==> config.mk <==
export PLATFORM = asap7
export DESIGN_NAME = right_shift_n
export DESIGN_NICKNAME = d
export VERILOG_FILES = /design/src/rtl/right_shift_pkg.sv /design/src/rtl/right_shift_core.sv /design/src/rtl/right_shift_n.sv
export SDC_FILE = /design/constraint.sdc
export NUM_CORES = 1
export LEC_CHECK = 0
export BUFFER_PORTS_ARGS = -buffer_cell BUFx2_ASAP7_75t_R
export CAP_MARGIN = 20
export CELL_PAD_IN_SITES_DETAIL_PLACEMENT = 0
export CELL_PAD_IN_SITES_GLOBAL_PLACEMENT = 1
export CORE_ASPECT_RATIO = 0.9
export CORE_UTILIZATION = 40
export CORNER = BC
export CTS_CLUSTER_SIZE = 20
export DETAILED_ROUTE_END_ITERATION = 7
export MAX_ROUTING_LAYER = M5
export PLACE_DENSITY = 0.87
export SYNTH_ARGS = -nofsm -noshare
export SYNTH_HDL_FRONTEND = slang
export SYNTH_SLANG_ARGS = --single-unit
==> constraint.sdc <==
# times in ps, capacitances in fF
create_clock -name clk -period 165 [get_ports clk]
set_input_delay 16.5 -clock clk [delete_from_list [all_inputs] [get_ports clk]]
set_output_delay 16.5 -clock clk [all_outputs]
set_load 1 [all_outputs]
==> src/rtl/right_shift_pkg.sv <==
`default_nettype none
// ============================================================================
// Module      : right_shift_pkg
// Description : Shared definitions for the right_shift_n block. Holds the
//               two-bit shift-mode encodings used on the mode port.
// Revision    : 1.0 - initial release
// ============================================================================
package right_shift_pkg;

    // Shift-kind selector carried on the mode port.
    typedef enum logic [1:0] {
        LOGICAL = 2'b00,   // zero fill
        ARITH   = 2'b01,   // sign fill from the operand MSB
        ROTATE  = 2'b10,   // bits leaving bit 0 re-enter at the top
        HOLD    = 2'b11    // keep the previous result
    } shift_mode_e;

    localparam int MODE_W = 2;

endpackage : right_shift_pkg
`default_nettype wire

==> src/rtl/right_shift_core.sv <==
`default_nettype none
// ============================================================================
// Module      : right_shift_core
// Description : Purely combinational fixed-distance right shifter. Produces a
//               logical, arithmetic or rotate shift of the operand by N bits.
//               The HOLD code passes the operand through; the register stage
//               in the parent decides whether the value is captured.
// Ports       : a       - operand (WIDTH bits)
//               mode    - shift kind (see right_shift_pkg)
//               shifted - shift result (WIDTH bits)
// Revision    : 1.0 - initial release
// ============================================================================
module right_shift_core
    import right_shift_pkg::*;
#(
    parameter int WIDTH = 32,
    parameter int N     = 1
) (
    input  logic [WIDTH-1:0]  a,
    input  logic [MODE_W-1:0] mode,
    output logic [WIDTH-1:0]  shifted
);

    // A rotate by WIDTH is the identity, so only the remainder matters.
    localparam int c_rot_dist = N % WIDTH;

    logic [WIDTH-1:0] w_logical;
    logic [WIDTH-1:0] w_arith;
    logic [WIDTH-1:0] w_rotate;

    // Shifts by an amount >= WIDTH already give all-zero (logical) and
    // all-sign (arithmetic) results, which covers the N = WIDTH corner.
    assign w_logical = a >> N;
    assign w_arith   = WIDTH'($signed(a) >>> N);
    // With c_rot_dist = 0 the left term shifts by WIDTH and vanishes.
    assign w_rotate  = (a >> c_rot_dist) | (a << (WIDTH - c_rot_dist));

    always_comb begin
        shifted = a;
        case (mode)
            LOGICAL: shifted = w_logical;
            ARITH:   shifted = w_arith;
            ROTATE:  shifted = w_rotate;
            default: shifted = a;
        endcase
    end

endmodule : right_shift_core
`default_nettype wire

==> src/rtl/right_shift_n.sv <==
`default_nettype none
// ============================================================================
// Module      : right_shift_n
// Description : Registered fixed-distance right shifter with one cycle of
//               latency and full throughput. The shift datapath lives in
//               right_shift_core; this level holds only the output registers.
// Ports       : clk       - clock, rising edge
//               rst_n     - asynchronous active-low reset
//               in_valid  - operand a is valid this cycle
//               mode      - shift kind (logical/arith/rotate/hold)
//               a         - operand (WIDTH bits)
//               out       - registered result (WIDTH bits)
//               out_valid - one-cycle pulse per accepted operand
// Revision    : 1.0 - initial release
// ============================================================================
module right_shift_n
    import right_shift_pkg::*;
#(
    parameter int WIDTH = 32,
    parameter int N     = 1
) (
    input  logic              clk,
    input  logic              rst_n,
    input  logic              in_valid,
    input  logic [MODE_W-1:0] mode,
    input  logic [WIDTH-1:0]  a,
    output logic [WIDTH-1:0]  out,
    output logic              out_valid
);

    generate
        if (WIDTH < 2 || WIDTH > 64) begin : g_bad_width
            $error("right_shift_n: WIDTH=%0d outside legal range 2..64", WIDTH);
        end
        if (N < 0 || N > WIDTH) begin : g_bad_shift
            $error("right_shift_n: N=%0d outside legal range 0..WIDTH", N);
        end
    endgenerate

    logic [WIDTH-1:0] w_shifted;
    logic [WIDTH-1:0] r_out;
    logic             r_out_valid;

    right_shift_core #(
        .WIDTH (WIDTH),
        .N     (N)
    ) u_core (
        .a       (a),
        .mode    (mode),
        .shifted (w_shifted)
    );

    // HOLD still produces a valid pulse but leaves the result untouched.
    always_ff @(posedge clk or negedge rst_n) begin
        if (!rst_n) begin
            r_out       <= '0;
            r_out_valid <= 1'b0;
        end else begin
            r_out_valid <= in_valid;
            if (in_valid && (mode != HOLD)) begin
                r_out <= w_shifted;
            end
        end
    end

    assign out       = r_out;
    assign out_valid = r_out_valid;

endmodule : right_shift_n
`default_nettype wire

==> impl_metrics.csv, run 1 <==
group,metric,value,unit
job,max-cap-violations,0,
detailed_routing,routed_wire_length_per_instance,1.37,um
floorplanning,floorplan.rows,25,
clock_tree,clk_pin_slew,22,ps
sta,timing.slew.headroom,66.5,%
power_and_ir_drop,power.clock.fraction,32.3,%
synthesis,post_synthesis_area_per_instance,0.150,um2
power_and_ir_drop,power_leakage,0.0146,uW
setup_path,critPathArrivalTime,108,ps
sta,worst_tran_pin_value,107,ps
sta,final_worst_path_period_share,75.2,%
detailed_routing,route.antenna.remaining_nets,0,
setup_path,cp_top_family,"flip-flops",
synthesis,synthDistinctLibCells,15,
detailed_routing,detail_route.iter0.violations,24,
setup_path,worstSetupStartpointType,"register",
layout,fillCellCount,294,
power_and_ir_drop,vdd_ir_drop_max,0.00466,V
hold_path,worst_min_path_class,"input pin to async pin",
clock_tree,maximum_buffer_depth_of_the_clock_tree,2,
global_routing,grt_start_max_net_pins,34,
global_routing,via_count_of_the_first_global_routing_pass,1735,
sta,clock_period_minus_worst_slack,124,ps
global_routing,grt_first_pass_wirelength,743,um
global_routing,grt-ovfl-total,0,
setup_path,slowest_stage,"DFFASRHQNx1",
synthesis,synthesis.instances,147,
sta,final_critical_path_setup_slack,40.9,ps
synthesis,post_synth_instance_area,22.1,um2
setup_path,worst-setup-path-type,"register to output pin",
floorplanning,die_width,9.83,um
layout,area_overhead_vs_synth,45.9,%
sta,final.setup.tns,0,ps
setup_path,critical_path_end_type,"output pin",
place,preCtsSetupSlack,22.9,ps
sta,hold_viol_final,0,
clock_tree,tritoncts,"built",
detailed_routing,route.layer.m2.wl,174,um
sta,setup_repair_after_global_routing_missed_its_margin,"no",
setup_path,slowest_delay,45,ps
sta,final-setup-viol-count,0,
clock_tree,clock-root-buffer,"BUFx2",
sta,worst_clock_skew,0,ps
clock_tree,number_of_clock_buffers_inserted_by_tritoncts,5,
clock_tree,worst_skew_pair.late_latency,37,ps
clock_tree,cts.sinks,33,
layout,layout.nets,317,
sta,finalMaxSlewViolations,0,
synthesis,synth.yosys.warnings,1,
detailed_routing,post_drt_via_cell_ratio,5.17,
floorplanning,design.portCount,70,
clock_tree,htree_levels,2,
power_and_ir_drop,power.share.switching,27.5,%
layout,antenna_cells,0,
sta,fmax,8.06,GHz
floorplanning,initial_core_util,42.1,%
power_and_ir_drop,seq_power_share,40.3,%
power_and_ir_drop,power_frac_comb,27.4,%
floorplanning,fp.dieArea,88.9,um2
power_and_ir_drop,intPower,525,uW
place,buffer_ports.inserted,69,
place,dpl.hpwl,328,um
power_and_ir_drop,power_density,22500,nW/um2
detailed_routing,dr_wl_m4,32,um
detailed_routing,number_of_design_rule_violations_left_after_detail_routing,0,
synthesis,ys_ff_latch,33,
detailed_routing,drtPass1Iterations,3,
sta,minimum_hold_slack,3.40,ps
setup_path,timing.critical_path.required,149,ps
setup_path,critical_path.n_buffers_inverters,2,
outcome,outcome,"finished, final reports clean",
detailed_routing,detail_route.wirelength,454,um
setup_path,crit_path_cell_trace,"INVx1, BUFx2",
layout,drive_gt1_share,52.0,%
layout,final_core_utilization,61.4,%
global_routing,grtUsageTotal,8.79,%
power_and_ir_drop,switchingPower,199,uW
synthesis,sequential_fraction_of_the_synthesis_area,56.7,%
floorplanning,die_h,9.05,um
detailed_routing,m3_wirelength,214,um
setup_path,crit_path_max_fo,2,
detailed_routing,route.vias.total,1711,
floorplanning,core,52.5,um2
place,gpl.final_weighted_congestion,0.537,
cell families after synthesis:
group	after synthesis	synth area share, %
AOI/OAI and AO/OA	33	15.2
buffers and inverters	45	13.3
DFF	33	56.7
other	1	0.198
and+or+nand+nor	35	14.7
per-stage QoR:
| stage | std cells | instance area, um2 | power (uW) |
|---|---|---|---|
| 2_1_floorplan | 179 | 23.5 | 415 |
| 3_3_place_gp | 290 | 28.9 | 480 |
| 3_5_place_dp | 290 | 28.9 | 481 |
| 4_1_cts | 330 | 32.1 | 728 |
| 5_1_grt | 331 | 32.2 | 747 |
| 6_report | 331 | 32.2 | 724 |
cells in the final DEF, fill, tap and decap left out:
cell type and count:
BUFx6f 2, DFFASRHQNx1 33, AND3x1 30, INVx1 35, AO21x1 2, OR3x2 1
TIEHIx1 33, OA21x2 1, BUFx12 1, AND4x2 1, NAND2x2 2, AND4x1 1
AOI21x1 1, BUFx2 107, AO21x2 29, BUFx8 2
worst reg2reg max path, stage by stage, from the launching register on:
cell and delay, ps:
DFFASRHQNx1 41, INVx1 10, AO21x1 13, OA21x2 16
timing repair:
item / in CTS / in global routing
gates resized for setup: 0 / 0
endpoints found under the hold margin: 64 / 1
endpoints found under the setup margin: 0 / 0
setup buffers: 0 / 0
hold buffers: 32 / 1
layout make-up:
type                       count  area, um2  share of cell area (%)
inverter                      35       1.53                    4.75
multi-input combinational     68       6.59                    20.5
timing repair buffer         104       7.73                    24.0
tie                           33       1.44                    4.48
sequential                    33       12.5                    38.8
tap                           50       1.46                    4.53
clock buffer                   8      0.948                    2.94
cell usage after synthesis:
cell         instances  area, um2
NAND2x2              2      0.292
AO21x2              29       2.96
AND4x2               1      0.117
TIEHIx1              1     0.0437
DFFASRHQNx1         33       12.5
AND4x1               1      0.102
OR3x2                1      0.102
OA21x2               1      0.102
BUFx12f              1      0.262
BUFx3                3      0.262
INVx1               35       1.53
AOI21x1              1      0.117
BUFx6f               6      0.875
AO21x1               2      0.175
AND3x1              30       2.62
path summary, 6_finish.rpt:
kind                                     start                   to  slack [ps]  cells past startpoint
max                         out[7]$_DFFE_PN0P_               out[7]          41                      2
min                                      rst_n  out_valid$_DFF_PN0_           3                      2
max reg2reg                out[23]$_DFFE_PN0P_  out[23]$_DFFE_PN0P_          75                      3
min reg2reg                out[24]$_DFFE_PN0P_  out[24]$_DFFE_PN0P_          49                      2
max in group asynchronous                rst_n  out[27]$_DFFE_PN0P_         138                      2
min in group clk                      in_valid  out_valid$_DFF_PN0_           3                      2
layer usage:
| layer | GRT usage [%] | vias to the layer above | share of wire [%] |
|---|---|---|---|
| M7 | - | - | 0 |
| M6 | - | 0 | 0 |
| M5 | 3.67 | 0 | 7.3 |
| M4 | 2.23 | 47 | 7.0 |
| M3 | 13.3 | 102 | 47 |
| M2 | 14.0 | 867 | 38 |
| M1 | - | 695 | - |
sequential cells by signal, indices dropped and copies added, names as in the netlist:
name / flops
out: 32
out_valid: 1
power groups by stage:
stage | clock network (uW) | registers [uW] | logic [uW]
after floorplan | 0 | 297 | 118
after global placement | 0 | 298 | 181
after detailed placement | 0 | 299 | 182
after CTS | 238 | 292 | 199
after global routing | 245 | 293 | 209
final | 234 | 292 | 198
Power figures use the tool's default switching activity.
==> inputs of run 2 (changes only) <==
--- a/config.mk
+++ b/config.mk
@@ -5,17 +5,18 @@
 export SDC_FILE = /design/constraint.sdc
 export NUM_CORES = 1
 export LEC_CHECK = 0
+export ABC_AREA = 1
 export BUFFER_PORTS_ARGS = -buffer_cell BUFx2_ASAP7_75t_R
 export CAP_MARGIN = 20
 export CELL_PAD_IN_SITES_DETAIL_PLACEMENT = 0
 export CELL_PAD_IN_SITES_GLOBAL_PLACEMENT = 1
 export CORE_ASPECT_RATIO = 0.9
-export CORE_UTILIZATION = 40
+export CORE_UTILIZATION = 34
 export CORNER = BC
 export CTS_CLUSTER_SIZE = 20
 export DETAILED_ROUTE_END_ITERATION = 7
 export MAX_ROUTING_LAYER = M5
-export PLACE_DENSITY = 0.87
+export PLACE_DENSITY = 0.79
 export SYNTH_ARGS = -nofsm -noshare
 export SYNTH_HDL_FRONTEND = slang
 export SYNTH_SLANG_ARGS = --single-unit
==> constraint.sdc (replaced) <==
# times in ps, capacitances in fF
create_clock -name clk -period 110 [get_ports clk]
set_input_delay 11 -clock clk [delete_from_list [all_inputs] [get_ports clk]]
set_output_delay 11 -clock clk [all_outputs]
set_load 1 [all_outputs]
==> impl_metrics.csv, run 2 <==
group,metric,value,unit
clock_tree,tritoncts,"built",
power_and_ir_drop,total_power,1160,uW
detailed_routing,route.antenna.remaining_nets,0,
place,buffer_ports.inserted,69,
synthesis,synthesis.instances,174,
layout,antenna_cells,0,
clock_tree,worst_skew_pair.late_latency,36,ps
clock_tree,clock-root-buffer,"BUFx2",
place,gpl.final_weighted_congestion,0.524,
detailed_routing,m3_wirelength,237,um
detailed_routing,routed_wire_length_per_instance,1.09,um
power_and_ir_drop,power_leakage,0.0198,uW
layout,drive_gt1_share,50.3,%
clock_tree,number_of_clock_buffers_inserted_by_tritoncts,5,
layout,layout.cells.most_common_list,"111 x BUFx2, 82 x BUFx3, 65 x INVx1",
layout,layout.area.seq,12.5,um2
sta,worst_clock_skew,0,ps
layout,final-instance-count-excl-fill,456,
setup_path,critPathArrivalTime,104,ps
setup_path,worstSetupStartpointType,"register",
outcome,failing_checks,"setup timing",
sta,hold_viol_final,0,
floorplanning,die_h,9.92,um
detailed_routing,drtPass1Iterations,2,
layout,fillCellCount,386,
synthesis,post_synth_instance_area,23.7,um2
global_routing,via_count_of_the_first_global_routing_pass,2159,
floorplanning,floorplan.rows,29,
floorplanning,core,68.5,um2
setup_path,ff2ff_path_depth,5,
setup_path,critical_path.reg2reg.startpoint,"out[15]$_DFFE_PN0P_",
synthesis,ys_ff_latch,33,
outcome,outcome,"finished with violations",
detailed_routing,topRoutingLayerUsed,"M5",
global_routing,grtUsageTotal,8.06,%
floorplanning,design.portCount,70,
floorplanning,die_width,10.8,um
synthesis,postSynth.asyncResetShare,100,%
sta,minimum_hold_slack,1.93,ps
synthesis,dominant_cell_type_by_area_after_synthesis,"DFFASRHQNx1",
setup_path,worstReg2RegEnd,"out[15]$_DFFE_PN0P_",
detailed_routing,detail_route.iter0.violations,23,
global_routing,grt_start_max_net_pins,34,
power_and_ir_drop,vdd_ir_drop_max,0.00645,V
place,dpl.hpwl,327,um
global_routing,grt-ovfl-total,0,
sta,final_critical_path_setup_slack,-5.10,ps
global_routing,grt_first_pass_wirelength,862,um
job,max-cap-violations,0,
layout,mostFrequentLayoutCell,"BUFx2",
layout,multiInputGateArea,7.12,um2
layout,area_overhead_vs_synth,75.7,%
floorplanning,initial_core_util,34.6,%
setup_path,flop2flop_setup_slack,6,ps
sta,clock_period_minus_worst_slack,115,ps
synthesis,synthMostInstantiatedCell,"INVx1",
sta,final.setup.tns,-86.6,ps
detailed_routing,route.layer.m2.wl,177,um
sta,timing.slew.headroom,66.4,%
power_and_ir_drop,power_density,28000,nW/um2
synthesis,sequential_fraction_of_the_synthesis_area,52.8,%
clock_tree,cts.sinks,33,
clock_tree,maximum_buffer_depth_of_the_clock_tree,2,
detailed_routing,detail_route.wirelength,496,um
clock_tree,clk_pin_slew,21,ps
detailed_routing,post_drt_via_cell_ratio,4.59,
sta,setup_repair_after_global_routing_missed_its_margin,"yes",
setup_path,timing.critical_path.required,99,ps
detailed_routing,number_of_design_rule_violations_left_after_detail_routing,0,
sta,final-setup-viol-count,32,
setup_path,crit_path_max_fo,2,
synthesis,yosys-top-cells-area,"DFFASRHQNx1 53%, OAI21x1 16%, NAND2x1 13%, INVx1 12%, BUFx12f 3.3%",
hold_path,worst_min_path_class,"input pin to async pin",
sta,worst_tran_pin_value,107,ps
synthesis,synthDistinctLibCells,9,
setup_path,critical_path_end_type,"output pin",
sta,fmax,8.69,GHz
detailed_routing,dr_wl_m4,50,um
layout,layout.nets,434,
sta,final_worst_path_period_share,105,%
synthesis,post_synthesis_area_per_instance,0.136,um2
setup_path,worst-setup-path-type,"register to output pin",
place,dp.cells,335,
layout,largest_register_ffs,32,
synthesis,synth_ff_type,"DFFASRHQNx1",
synthesis,synth_top_area_share,52.8,%
sta,finalMaxSlewViolations,0,
detailed_routing,route.vias.total,2095,
place,dpl_cell_area,31.6,um2
synthesis,synth.yosys.warnings,1,
layout,finish.instance_area,41.6,um2
clock_tree,htree_levels,2,
floorplanning,fp.dieArea,107,um2
synthesis,ys_top_cells_by_count,"65 x INVx1, 34 x NAND2x1, 33 x DFFASRHQNx1, 33 x OAI21x1, 3 x BUFx12f",
==> run 2: metal layers <==
layer / vias up / track usage [%]
M1: 895 / -
M2: 1061 / 12.6
M3: 97 / 12.2
M4: 42 / 2.99
M5: 0 / 2.56
M6: 0 / -
M7: - / -
==> run 2: power breakdown <==
| part | switching (uW) | internal [uW] |
|---|---|---|
| Sequential | 15.5 | 420 |
| Clock | 142 | 95.8 |
| Combinational | 210 | 280 |
| Total | 368 | 796 |
==> run 2: cell families (layout without fill, tap and decap cells) <==
group	Yosys count	count (layout)	synth area share (%)
compound gates	33	33	16.3
buf+inv	71	263	16.9
flops	33	33	52.8
other cells	1	33	0.185
simple gates	36	36	13.8
==> run 2: timing repair <==
action,in CTS,in global routing
gates resized for setup,33,0
setup buffers,29,17
hold endpoints to repair,66,0
hold buffers,67,0
pin swaps,0,0
setup endpoints to repair,33,33
==> run 2: area by class of cell <==
cell class                      instances  share of cell area (%)
Timing Repair Buffer                  190                    37.0
Inverter                               65                    6.83
Tie cell                               33                    3.47
Multi-Input combinational cell         69                    17.1
Clock buffer                            8                    1.40
Sequential cell                        33                    30.1
Tap cell                               58                    4.07
==> run 2: worst max path at each step <==
stage / startpoint / endpoint / slack (ps) / cells past startpoint
2_1_floorplan: mode[1] / out[16]$_DFFE_PN0P_ / 16 / 5
4_1_cts: out[24]$_DFFE_PN0P_ / out[24] / -6 / 2
6_report: out[15]$_DFFE_PN0P_ / out[15] / -5 / 2
5_1_grt: out[23]$_DFFE_PN0P_ / out[23] / -11 / 2
3_3_place_gp: mode[0] / out[12]$_DFFE_PN0P_ / -2 / 6
3_5_place_dp: mode[1] / out[6]$_DFFE_PN0P_ / -4 / 6
==> run 2: per-stage QoR <==
step	utilization [%]	setup WS, ps
after floorplan	-	15.9
after global placement	46.2	-1.72
after detailed placement	46.2	-3.91
after CTS	58.6	-6.43
after global routing	60.7	-10.8
final	60.7	-5.10
==> run 2: critical path, stage by stage (launching register included) <==
cell and delay, ps:
DFFASRHQNx1 43, INVx1 11, BUFx3 14
